$ cat src/rtl/proc_pkg.sv
// Shared definitions for the processor front end: instruction width,
// opcode encodings and the fetch-stage state type.
package proc_pkg;

    localparam int INSTR_W = 4;

    localparam logic [INSTR_W-1:0] OP_NOP   = 4'b0000;
    localparam logic [INSTR_W-1:0] OP_ADD   = 4'b0001;
    localparam logic [INSTR_W-1:0] OP_SUB   = 4'b0010;
    localparam logic [INSTR_W-1:0] OP_AND   = 4'b0011;
    localparam logic [INSTR_W-1:0] OP_OR    = 4'b0100;
    localparam logic [INSTR_W-1:0] OP_LOAD  = 4'b0101;
    localparam logic [INSTR_W-1:0] OP_STORE = 4'b0110;
    localparam logic [INSTR_W-1:0] OP_MOV   = 4'b0111;

    typedef enum logic [1:0] {
        ST_IDLE,
        ST_RUN,
        ST_DONE
    } fetch_state_e;

endpackage

$ cat src/rtl/instr_fetch_if.sv
// Program-load, control and issue signals of the instruction fetch stage.
// master: the controller / program loader; slave: instr_fetch.
interface instr_fetch_if #(
    parameter int PC_W    = 4,
    parameter int INSTR_W = 4
);
    logic               prog_we;
    logic [PC_W-1:0]    prog_addr;
    logic [INSTR_W-1:0] prog_data;
    logic [PC_W:0]      prog_len;
    logic               start;
    logic               stall;
    logic [INSTR_W-1:0] instruction;
    logic               instr_valid;
    logic [PC_W-1:0]    pc;
    logic               busy;
    logic               done;

    modport master (
        output prog_we, prog_addr, prog_data, prog_len, start, stall,
        input  instruction, instr_valid, pc, busy, done
    );

    modport slave (
        input  prog_we, prog_addr, prog_data, prog_len, start, stall,
        output instruction, instr_valid, pc, busy, done
    );
endinterface

$ cat src/rtl/instr_fetch_prog_mem.sv
// Program memory: synchronous write, asynchronous read, contents survive reset.
module prog_mem #(
    parameter int DEPTH   = 16,
    parameter int PC_W    = 4,
    parameter int INSTR_W = 4
) (
    input  logic               clk,
    input  logic               we,
    input  logic [PC_W-1:0]    waddr,
    input  logic [INSTR_W-1:0] wdata,
    input  logic [PC_W-1:0]    raddr,
    output logic [INSTR_W-1:0] rdata
);

    logic [INSTR_W-1:0] mem_q [DEPTH];

    // Write port; no reset so a loaded program persists across rst.
    always_ff @(posedge clk) begin
        if (we) begin
            mem_q[waddr] <= wdata;
        end
    end

    assign rdata = mem_q[raddr];

endmodule

$ cat src/rtl/instr_fetch.sv
// Instruction fetch stage: loads a program while idle, then issues it one
// word per non-stalled cycle, driving NOP whenever nothing is being issued.
module instr_fetch #(
    parameter int DEPTH   = 16,
    parameter int PC_W    = 4,
    parameter int INSTR_W = proc_pkg::INSTR_W
) (
    input logic          clk,
    input logic          rst,
    instr_fetch_if.slave bus
);
    import proc_pkg::*;

    localparam logic [PC_W:0] DEPTH_L = (PC_W + 1)'(DEPTH);

    fetch_state_e       state_q, state_d;
    logic [PC_W:0]      cnt_q, cnt_d;
    logic [PC_W:0]      len_q, len_d;
    logic [INSTR_W-1:0] instr_q, instr_d;
    logic               valid_q, valid_d;
    logic               done_q, done_d;
    logic               mem_we;
    logic [INSTR_W-1:0] rd_data;

    prog_mem #(
        .DEPTH  (DEPTH),
        .PC_W   (PC_W),
        .INSTR_W(INSTR_W)
    ) u_prog_mem (
        .clk  (clk),
        .we   (mem_we),
        .waddr(bus.prog_addr),
        .wdata(bus.prog_data),
        .raddr(cnt_q[PC_W-1:0]),
        .rdata(rd_data)
    );

    // Next-state and next-output logic; outputs default to an idle NOP.
    always_comb begin
        state_d = state_q;
        cnt_d   = cnt_q;
        len_d   = len_q;
        instr_d = OP_NOP;
        valid_d = 1'b0;
        done_d  = 1'b0;
        mem_we  = 1'b0;
        unique case (state_q)
            ST_IDLE: begin
                mem_we = bus.prog_we;
                if (bus.start && (bus.prog_len != '0)) begin
                    len_d   = (bus.prog_len > DEPTH_L) ? DEPTH_L : bus.prog_len;
                    cnt_d   = '0;
                    state_d = ST_RUN;
                end
            end
            ST_RUN: begin
                if (!bus.stall) begin
                    instr_d = rd_data;
                    valid_d = 1'b1;
                    cnt_d   = cnt_q + 1'b1;
                    // cnt is one bit wider than pc, so len_q == DEPTH ends cleanly.
                    if ((cnt_q + 1'b1) == len_q) begin
                        state_d = ST_DONE;
                    end
                end
            end
            ST_DONE: begin
                done_d  = 1'b1;
                state_d = ST_IDLE;
            end
            default: state_d = ST_IDLE;
        endcase
    end

    // FSM, counters and registered outputs.
    always_ff @(posedge clk) begin
        if (rst) begin
            state_q <= ST_IDLE;
            cnt_q   <= '0;
            len_q   <= '0;
            instr_q <= OP_NOP;
            valid_q <= 1'b0;
            done_q  <= 1'b0;
        end else begin
            state_q <= state_d;
            cnt_q   <= cnt_d;
            len_q   <= len_d;
            instr_q <= instr_d;
            valid_q <= valid_d;
            done_q  <= done_d;
        end
    end

    assign bus.instruction = instr_q;
    assign bus.instr_valid = valid_q;
    assign bus.done        = done_q;
    assign bus.pc          = cnt_q[PC_W-1:0];
    assign bus.busy        = (state_q == ST_RUN);

endmodule

$ cat src/flat_wrapper.sv
// flat-port wrapper written by rule: the top's interface ports become plain ports
module instr_fetch_flat import proc_pkg::*;
#(
    parameter int DEPTH   = 16,
    parameter int PC_W    = 4,
    parameter int INSTR_W = proc_pkg::INSTR_W
)
  (clk, rst, bus_prog_we, bus_prog_addr, bus_prog_data, bus_prog_len, bus_start, bus_stall, bus_instruction, bus_instr_valid, bus_pc, bus_busy, bus_done);
  instr_fetch_if #(.PC_W(PC_W), .INSTR_W(INSTR_W)) bus_i ();
  input logic clk;
  input logic rst;
  input wire logic [$bits(bus_i.prog_we)-1:0] bus_prog_we;
  input wire logic [$bits(bus_i.prog_addr)-1:0] bus_prog_addr;
  input wire logic [$bits(bus_i.prog_data)-1:0] bus_prog_data;
  input wire logic [$bits(bus_i.prog_len)-1:0] bus_prog_len;
  input wire logic [$bits(bus_i.start)-1:0] bus_start;
  input wire logic [$bits(bus_i.stall)-1:0] bus_stall;
  output wire logic [$bits(bus_i.instruction)-1:0] bus_instruction;
  output wire logic [$bits(bus_i.instr_valid)-1:0] bus_instr_valid;
  output wire logic [$bits(bus_i.pc)-1:0] bus_pc;
  output wire logic [$bits(bus_i.busy)-1:0] bus_busy;
  output wire logic [$bits(bus_i.done)-1:0] bus_done;
  assign bus_i.prog_we = bus_prog_we;
  assign bus_i.prog_addr = bus_prog_addr;
  assign bus_i.prog_data = bus_prog_data;
  assign bus_i.prog_len = bus_prog_len;
  assign bus_i.start = bus_start;
  assign bus_i.stall = bus_stall;
  assign bus_instruction = bus_i.instruction;
  assign bus_instr_valid = bus_i.instr_valid;
  assign bus_pc = bus_i.pc;
  assign bus_busy = bus_i.busy;
  assign bus_done = bus_i.done;
  instr_fetch #(.DEPTH(DEPTH), .PC_W(PC_W), .INSTR_W(INSTR_W)) u_core (.clk(clk), .rst(rst), .bus(bus_i));
endmodule
$ cat config.mk
export PLATFORM = asap7
export DESIGN_NAME = instr_fetch_flat
export DESIGN_NICKNAME = d
export VERILOG_FILES = /design/src/rtl/proc_pkg.sv /design/src/rtl/instr_fetch_if.sv /design/src/rtl/instr_fetch_prog_mem.sv /design/src/rtl/instr_fetch.sv /design/src/flat_wrapper.sv
export SDC_FILE = /design/constraint.sdc
export NUM_CORES = 1
export LEC_CHECK = 0
export ABC_AREA = 0
export BUFFER_PORTS_ARGS = -buffer_cell BUFx4_ASAP7_75t_R
export CAP_MARGIN = 20
export CORE_MARGIN = 0.5
export CORE_UTILIZATION = 30
export CORNER = TC
export CTS_CLUSTER_DIAMETER = 5
export DETAILED_ROUTE_END_ITERATION = 6
export GPL_TIMING_DRIVEN = 0
export REMOVE_ABC_BUFFERS = 1
export SLEW_MARGIN = 20
export SYNTH_ARGS = -nofsm -noshare
export SYNTH_HDL_FRONTEND = slang
export SYNTH_SLANG_ARGS = --single-unit
$ cat constraint.sdc
# times in ps, capacitances in fF
create_clock -name clk -period 660 [get_ports clk]
set_clock_uncertainty 15 [all_clocks]
set_input_delay 66 -clock clk [delete_from_list [all_inputs] [get_ports clk]]
set_output_delay 66 -clock clk [all_outputs]
set_load 1 [all_outputs]
==> parameters.txt, run 1 <==
Parameter                              Value

Worst setup path
  Worst-path fanout max    21
  Data arrival time of the critical path    345 ps
  Worst setup EP type    output port
  Required time of the critical path    579 ps
  Timing startpoint of the critical path    u_core.cnt_q[1]
  Ordered list of cells on the worst path    INVx1 > BUFx4
  Library cell contributing the largest single delay on the critical path    DFFHQNx1
  Startpoint Class    register
  Stage delay of the slowest cell on the critical path    119 ps
  Worst Path Buf+Inv    2
  Reg2Reg Launch Point    u_core.cnt_q[1]
  Worst Path Class, Setup    register to output port
  Top delay family on crit path    buffers and inverters

Logic synthesis
  Post-synthesis instance total    470
  Most numerous cell in the Yosys netlist    DFFHQNx1
  Cell taking the most area after synthesis    DFFHQNx1
  Share of the yosys chip area belonging to registers    40.7%
  Share of synthesized registers carrying an async set or reset    0%
  Synth Register Bits    82
  Warnings, synthesis    1
  Adder-Cell Fraction of Synth Area    0%
  Compound-cell area share of the yosys netlist    21.9%
  Number of library cell types mapped by synthesis    28
  Cell area after synthesis    58.7 sq um
  Basic-gate share of the synthesized area counting and, or, nand and nor cells    25.5%
  Main combinational cell family by area after synthesis    simple AND/OR/NAND/NOR gates
  Top flip-flop cell by instance count after synthesis    DFFHQNx1
  Fraction of synthesized cell area in xor and xnor cells    2.21%
  Top area cells in the synthesized netlist    DFFHQNx1, NAND2x1, AO21x1
  Leading post-synthesis cells by instance count    DFFHQNx1, NAND2x1, INVx1, AO21x1, OA21x2
  Top cell type's share of synthesized area    40.7%
  Average cell area after synthesis    0.125 sq um

Global route
  Overall global routing resource usage    6.34%
  Wire length of the first global-routing pass    1.80 mm
  Via count of the first global-routing pass    3,571
  Congestion Overflow GR    0
  Pin count of the biggest net entering global routing    29

Clock tree
  CTS clock-pin slew for the worst setup and hold paths    26 ps
  H-tree depth    3
  CTS buffer count    9
  Number of buffers on the longest clock path    2
  Worst-Skew Late Latency    65 ps
  CTS sink cnt    82
  Hold_buf cts    0
  TritonCTS clock tree    done
  Number of buffers inserted to repair setup after CTS    0
  Root Buffer    BUFx4
  PostCTS Resize Cnt    0

Timing
  Final Hold Fails    0
  Final worst path period share    64.5%
  Final min period    426 ps
  Setup_tns    0 ps
  Worst rel slew slack    51.4%
  Setup repair after global routing missed its margin    false
  Slew at the pin closest to its max-slew limit    156 ps
  Worst Hold Margin    6.65 ps
  Max-slew violation count    0
  Final-report setup violation count    0
  Min setup slack post-route    234 ps
  Max Clk Rate    2.35 GHz

Drt
  Total vias in the final route    3,940
  DRT antenna net count    0
  Routed wirelength normalized by instance count    1.93 um
  Avg Vias per Cell    6.76
  First-pass iteration count of the detailed router    3
  Drt initial violations    128
  DRC violation count after routing    0
  Detailed Route WL    1.13 mm

Place
  Detailed-placement wirelength estimate    771 um
  Post-placement worst setup slack    269 ps
  Buffers on Ports    28
  Final GP Congestion    0.554
  Area post-placement    61.9 sq um

Layout
  Final design instance area without fill    63.5 sq um
  Antenna diode count    0
  Combined area of the multi-input logic cells    29.1 sq um
  Share of cells above drive strength 1    28.7%
  Sequential cell area    23.9 sq um
  NumNets Final    495
  Fill count    883
  Synthesis-to-layout area growth    8.12%

Outcome
  Result of the run    finished clean

Floorplan
  Initial standard-cell utilization of the core    30.6%
  X dimension of the die    15.0 um
  Area of the placeable core    192 sq um
  Number of placed I/O pins    29
  Floorplan die height    15.0 um
  Area of the die    225 sq um
  Row cnt    51

Hold path
  Hold Path Class    input port to register
  Min-delay src    rst

Pwr
  Largest voltage drop on the vdd net    1.17 mV
  Overall power of the completed layout    412 uW
  Leak pwr    53.7 nW
  Total power divided by cell area    6490 nW/um^2

Flow run
  Number of maximum-capacitance violations    0
-- area by class of cell --
| class | count | area share [%] |
|---|---|---|
| Multi-Input combinational cell | 300 | 45.9 |
| Sequential cell | 82 | 37.7 |
| Timing Repair Buffer | 30 | 5.42 |
| Tap cell | 102 | 4.69 |
| Inverter | 54 | 3.77 |
| Clock buffer | 14 | 2.43 |
| Clock inverter | 1 | 0.115 |
-- worst register-to-register path: stages (launching register included) --
cell and delay [ps]:
DFFHQNx1 119, INVx1 98, OA211x2 77, OR3x1 31, OA21x2 20, AO32x1 31
-- report_power, final --
group	switching, mW	total [mW]	internal [mW]
Clock	0.0488	0.0900	0.0412
Sequential	0.0220	0.220	0.198
Combinational	0.0405	0.102	0.0613
Total	0.111	0.412	0.301
-- per-layer routing --
layer	global-route usage (%)	routed length (um)	vias to the layer above	part of all wire, %
M4	2.54	97	19	8.6
M7	0	0	-	0
M3	11.8	529	188	47
M5	1.38	16	0	1.4
M6	0	0	0	0
M1	-	-	1582	-
M2	15.3	485	2151	43
-- through the flow --
stage          std cells  util, %
2_1_floorplan        436        -
3_3_place_gp         566     31.9
3_5_place_dp         568     32.2
4_1_cts              583     33.1
5_1_grt              583     33.1
6_report             583     33.1
-- path summary, 6_finish.rpt --
path | to | depth (start not counted) | slack (ps)
min reg2reg | u_core.u_prog_mem.mem_q[9][0] | 2 | 50
max | bus_pc[1] | 2 | 234
min | u_core.cnt_q[4] | 2 | 7
max reg2reg | u_core.bus.instruction[3] | 5 | 265
-- cells in the final DEF, fill, tap and decap left out, drive strengths merged --
| cell | count |
|---|---|
| DFFHQN | 82 |
| NAND2 | 63 |
| INV | 55 |
| AO21 | 48 |
| BUF | 44 |
| OA21 | 40 |
| NOR2 | 34 |
| OA211 | 30 |
| OR3 | 22 |
| AND3 | 20 |
| AND2 | 9 |
| AO32 | 6 |
| AND5 | 6 |
| XNOR2 | 6 |
| AND4 | 4 |
| OR2 | 3 |
| OR5 | 2 |
| XOR2 | 2 |
| OAI21 | 2 |
| NAND3 | 1 |
| OR4 | 1 |
| AOI21 | 1 |
-- cell families (layout without fill, tap and decap cells) --
| kind of cell | Yosys count | in the layout |
|---|---|---|
| compound gates | 127 | 127 |
| xor+xnor | 8 | 8 |
| buf+inv | 88 | 99 |
| flops | 82 | 82 |
| simple gates | 165 | 165 |
-- registers in the layout, indices dropped and copies added, names as in the netlist --
name	flops
u_core.bus.done	1
u_core.cnt_q	5
u_core.len_q	5
u_core.state_q	2
u_core.bus.instruction	4
u_core.bus.instr_valid	1
u_core.u_prog_mem.mem_q	64
(Power assumes the default switching activity.)
==> run 2: changes to the inputs <==
Clock period 660 ps to 382 ps, I/O delays scaled along.
==> parameters.txt, run 2 (synthesis gave the netlist of run 1 again) <==
Parameter                              Value

Floorplan
  X dimension of the die    15.0 um
  Number of placed I/O pins    29
  Area of the die    225 sq um
  Floorplan die height    15.0 um
  Area of the placeable core    192 sq um
  Row cnt    51
  Initial standard-cell utilization of the core    30.6%

Layout
  Combined area of the multi-input logic cells    29.1 sq um
  Most frequent cells in the layout    DFFHQNx1, NAND2x1, INVx1
  Sequential cell area    23.9 sq um
  Final Non-Filler Cells    592
  NumNets Final    504
  Fill count    883
  Synthesis-to-layout area growth    9.26%
  Antenna diode count    0
  Top flop regs    u_core.u_prog_mem.mem_q (64), u_core.cnt_q (5), u_core.len_q (5)
  Leading cell type in the layout, fill and taps excluded    DFFHQNx1
  Flip-flop count of the largest register after layout    64
  Share of cells above drive strength 1    30.2%
  Top reg by flops    u_core.u_prog_mem.mem_q

Clock tree
  CTS buffer count    9
  Number of buffers on the longest clock path    2
  H-tree depth    3
  CTS sink cnt    82
  CTS clock-pin slew for the worst setup and hold paths    26 ps
  TritonCTS clock tree    done
  Worst-Skew Late Latency    65 ps
  Root Buffer    BUFx4

Pwr
  Comb pwr share    24.9%
  Total power divided by cell area    11,100 nW/um^2
  Switching Fraction    27.0%
  Largest voltage drop on the vdd net    2.01 mV
  Fraction of power consumed by sequential logic    53.4%
  Overall power of the completed layout    714 uW
  Switching Power    193 uW
  Leak pwr    54.4 nW
  Cell internal power dissipation    521 uW
  Clock power share    21.8%

Timing
  Max-slew violation count    0
  Worst Hold Margin    7.18 ps
  Max Clk Rate    2.74 GHz
  Final-report setup violation count    0
  Slew at the pin closest to its max-slew limit    164 ps
  Setup repair after global routing missed its margin    false
  Final worst path period share    95.7%
  Final Hold Fails    0
  Final min period    366 ps
  Worst rel slew slack    48.9%

Worst setup path
  Worst R2R End    u_core.bus.instruction[3]
  Worst-path fanout max    21
  Required time of the critical path    329 ps
  Worst-case register-to-register setup slack    21 ps
  Reg2Reg Launch Point    u_core.cnt_q[1]
  Worst Path Class, Setup    register to output port
  Startpoint Class    register
  Worst setup EP type    output port
  Reg2reg path depth    5
  Data arrival time of the critical path    312 ps

Place
  Buffers on Ports    28
  Cell count after placement    568
  Final GP Congestion    0.554
  Detailed-placement wirelength estimate    771 um

Drt
  DRC violation count after routing    0
  Detailed-routing wirelength on M2    494 um
  Detailed Route WL    1.14 mm
  Drt initial violations    114
  Routed M3 length    526 um
  Avg Vias per Cell    6.72
  First-pass iteration count of the detailed router    2
  Total vias in the final route    3,980
  Routed wirelength normalized by instance count    1.92 um
  DRT antenna net count    0
  Detailed-routed wire length on M4    97 um

Outcome
  Result of the run    finished clean

Global route
  Overall global routing resource usage    6.37%
  Wire length of the first global-routing pass    1.81 mm
  Via count of the first global-routing pass    3,581
  Pin count of the biggest net entering global routing    29
  Congestion Overflow GR    0

Hold path
  Cell count of the worst hold path    4
  Hold Path Class    input port to register
  Destination of the worst hold path    u_core.cnt_q[3]
  Min-delay src    rst

Flow run
  Number of maximum-capacitance violations    0
-- run 2: layer usage --
| layer | share of wire [%] | up-vias | GRT usage, % |
|---|---|---|---|
| M7 | 0 | - | 0 |
| M6 | 0 | 0 | 0 |
| M5 | 1.5 | 0 | 1.38 |
| M2 | 44 | 2184 | 15.4 |
| M1 | - | 1600 | - |
| M3 | 46 | 175 | 11.8 |
| M4 | 8.5 | 21 | 2.52 |
-- run 2: worst max path at each step --
| stage | start | end | slack, ps | depth (start not counted) |
|---|---|---|---|---|
| floorplan | u_core.cnt_q[0] | u_core.state_q[0] | -79 | 5 |
| global placement | u_core.cnt_q[0] | u_core.state_q[0] | -133 | 5 |
| detailed placement | u_core.cnt_q[1] | u_core.bus.instruction[3] | -9 | 5 |
| CTS | u_core.cnt_q[1] | bus_pc[1] | 18 | 2 |
| global route | u_core.cnt_q[1] | bus_pc[1] | 6 | 2 |
| finish | u_core.cnt_q[1] | bus_pc[1] | 16 | 2 |
-- run 2: timing repair --
action                                 in CTS  in global routing
hold buffers                                4                  5
gates resized for setup                     1                  0
setup endpoints to repair                   5                  0
endpoints found under the hold margin       7                  9
setup buffers                               0                  0
-- run 2: critical path: stages (launching register included) --
cell and delay [ps]:
DFFHQNx1 121, INVx2 66, BUFx4 50
-- run 2: power groups by stage --
| stage | combinational [mW] | sequential (mW) | clock (mW) |
|---|---|---|---|
| 4_1_cts | 0.176 | 0.381 | 0.158 |
| 3_3_place_gp | 0.168 | 0.395 | 0 |
| 2_1_floorplan | 0.147 | 0.391 | 0 |
| 5_1_grt | 0.187 | 0.385 | 0.166 |
| 3_5_place_dp | 0.175 | 0.392 | 0 |
| 6_report | 0.177 | 0.381 | 0.155 |
-- run 2: metrics by stage --
stage	util (%)	setup WS (ps)	setup TNS, ps	instance area (sq um)
floorplan	-	-78.9	-465	55.4
global placement	31.9	-133	-1137	61.3
detailed placement	32.2	-9.38	-23.6	61.9
CTS	33.2	18.0	0	63.8
global route	33.4	5.96	0	64.2
finish	33.4	16.5	0	64.2
-- run 2: final cells by class --
class | count | share of cell area [%]
Tap cell | 102 | 4.64
Sequential cell | 82 | 37.3
Clock inverter | 1 | 0.114
Clock buffer | 14 | 2.41
Timing Repair Buffer | 39 | 6.39
Inverter | 54 | 3.75
Multi-Input combinational cell | 300 | 45.4
==> run 3: changes to the inputs <==
Settings changed: CTS_CLUSTER_DIAMETER 5 to 20, PLACE_DENSITY from default to 0.61.
==> parameters.txt, run 3 (synthesis gave the netlist of run 1 again) <==
Parameter                              Value

Global route
  Via count of the first global-routing pass    3,585
  Pin count of the biggest net entering global routing    37
  Wire length of the first global-routing pass    1.79 mm
  Congestion Overflow GR    0
  Overall global routing resource usage    6.28%

Pwr
  Switching Power    193 uW
  Total power divided by cell area    11,300 nW/um^2
  Switching Fraction    26.8%
  Leak pwr    53.8 nW
  Cell internal power dissipation    528 uW
  Fraction of power consumed by sequential logic    53.0%
  Largest voltage drop on the vdd net    1.83 mV
  Clock power share    22.7%
  Comb pwr share    24.3%

Floorplan
  Area of the placeable core    192 sq um
  X dimension of the die    15.0 um
  Area of the die    225 sq um
  Initial standard-cell utilization of the core    30.6%
  Number of placed I/O pins    29
  Floorplan die height    15.0 um
  Row cnt    51

Timing
  Final worst path period share    94.2%
  Max Clk Rate    2.78 GHz
  Final-report setup violation count    0
  Final min period    360 ps
  Slew at the pin closest to its max-slew limit    161 ps
  Worst rel slew slack    49.7%
  Setup repair after global routing missed its margin    false
  Max-slew violation count    0
  Final Hold Fails    0

Clock tree
  H-tree depth    3
  CTS clock-pin slew for the worst setup and hold paths    25 ps
  Worst-Skew Late Latency    65 ps
  TritonCTS clock tree    done
  Number of buffers on the longest clock path    2
  CTS buffer count    9
  CTS sink cnt    82
  Root Buffer    BUFx4

Worst setup path
  Worst Path Class, Setup    register to output port
  Startpoint Class    register
  Data arrival time of the critical path    307 ps
  Reg2reg path depth    5
  Required time of the critical path    329 ps
  Worst setup EP type    output port
  Worst-path fanout max    21

Place
  Final GP Congestion    0.541
  Area post-placement    61.6 sq um
  Cell count after placement    567
  Detailed-placement wirelength estimate    761 um
  Buffers on Ports    28

Layout
  Final Non-Filler Cells    591
  Flip-flop count of the largest register after layout    64
  Final design instance area without fill    64.0 sq um
  NumNets Final    502
  Top reg by flops    u_core.u_prog_mem.mem_q
  Most frequent cells in the layout    DFFHQNx1, NAND2x1, INVx1
  Post-layout utilization of the core    33.3%
  Antenna diode count    0
  Top flop regs    u_core.u_prog_mem.mem_q (64), u_core.cnt_q (5), u_core.len_q (5)
  Synthesis-to-layout area growth    8.96%
  Share of cells above drive strength 1    30.1%
  Leading cell type in the layout, fill and taps excluded    DFFHQNx1

Drt
  Detailed Route WL    1.13 mm
  First-pass iteration count of the detailed router    3
  Avg Vias per Cell    6.81
  DRT antenna net count    0
  Total vias in the final route    4,022
  Routed wirelength normalized by instance count    1.91 um
  DRC violation count after routing    0
  Drt initial violations    99

Hold path
  Hold Path Class    input port to register
  Cell count of the worst hold path    2

Outcome
  Result of the run    finished clean

Flow run
  Number of maximum-capacitance violations    0
## run 3: cell count changes in the layout (fill, tap and decap cells not counted)
cell     previous run  this run
BUFx2              10         9
INVx3               1         0
BUFx12f             1         0
BUFx4f              3         5
## run 3: layout make-up
type	instances	area, sq um
clock buffers	16	1.78
fillers	889	128
inverters	54	2.41
multi-input cells	300	29.1
flip-flops and latches	82	23.9
well taps	102	2.97
repair buffers	37	3.76
## run 3: repair_timing
item | in CTS | in global routing
endpoints found under the setup margin | 5 | 0
resized for setup | 1 | 0
endpoints found under the hold margin | 9 | 11
hold buffers | 5 | 3
setup buffers | 0 | 0
## run 3: per-layer routing
metal	track usage [%]	routed length (um)
M7	0	0
M4	2.54	106
M2	15.4	490
M3	11.4	516
M5	1.40	16
M6	0	0
## run 3: path summary, 6_finish.rpt
kind / start / slack, ps / to
max: u_core.cnt_q[1] / 22 / bus_pc[1]
min: bus_prog_data[0] / 4 / u_core.u_prog_mem.mem_q[14][0]
max reg2reg: u_core.cnt_q[1] / 24 / u_core.bus.instruction[3]
min reg2reg: u_core.u_prog_mem.mem_q[4][0] / 50 / u_core.u_prog_mem.mem_q[4][0]
## run 3: power by group through the flow
stage	clock [mW]	combinational (mW)	sequential (mW)
after floorplan	0	0.147	0.391
after global placement	0	0.169	0.395
after detailed placement	0	0.173	0.393
after CTS	0.166	0.175	0.383
after global routing	0.174	0.185	0.386
final	0.164	0.176	0.382
## run 3: worst max-delay path: stages (launching register included)
cell and delay, ps:
DFFHQNx1 120, INVx2 67, BUFx4 50
## run 3: through the flow
stage	total power, mW	setup TNS (ps)	hold slack (ps)	worst slack (ps)
2_1_floorplan	0.538	-465	17.9	-78.9
3_3_place_gp	0.564	-1181	49.8	-136
3_5_place_dp	0.566	-27.7	50.4	-10.8
4_1_cts	0.724	0	0.567	20.1
5_1_grt	0.745	0	0.133	5.90
6_report	0.722	0	3.72	22.1
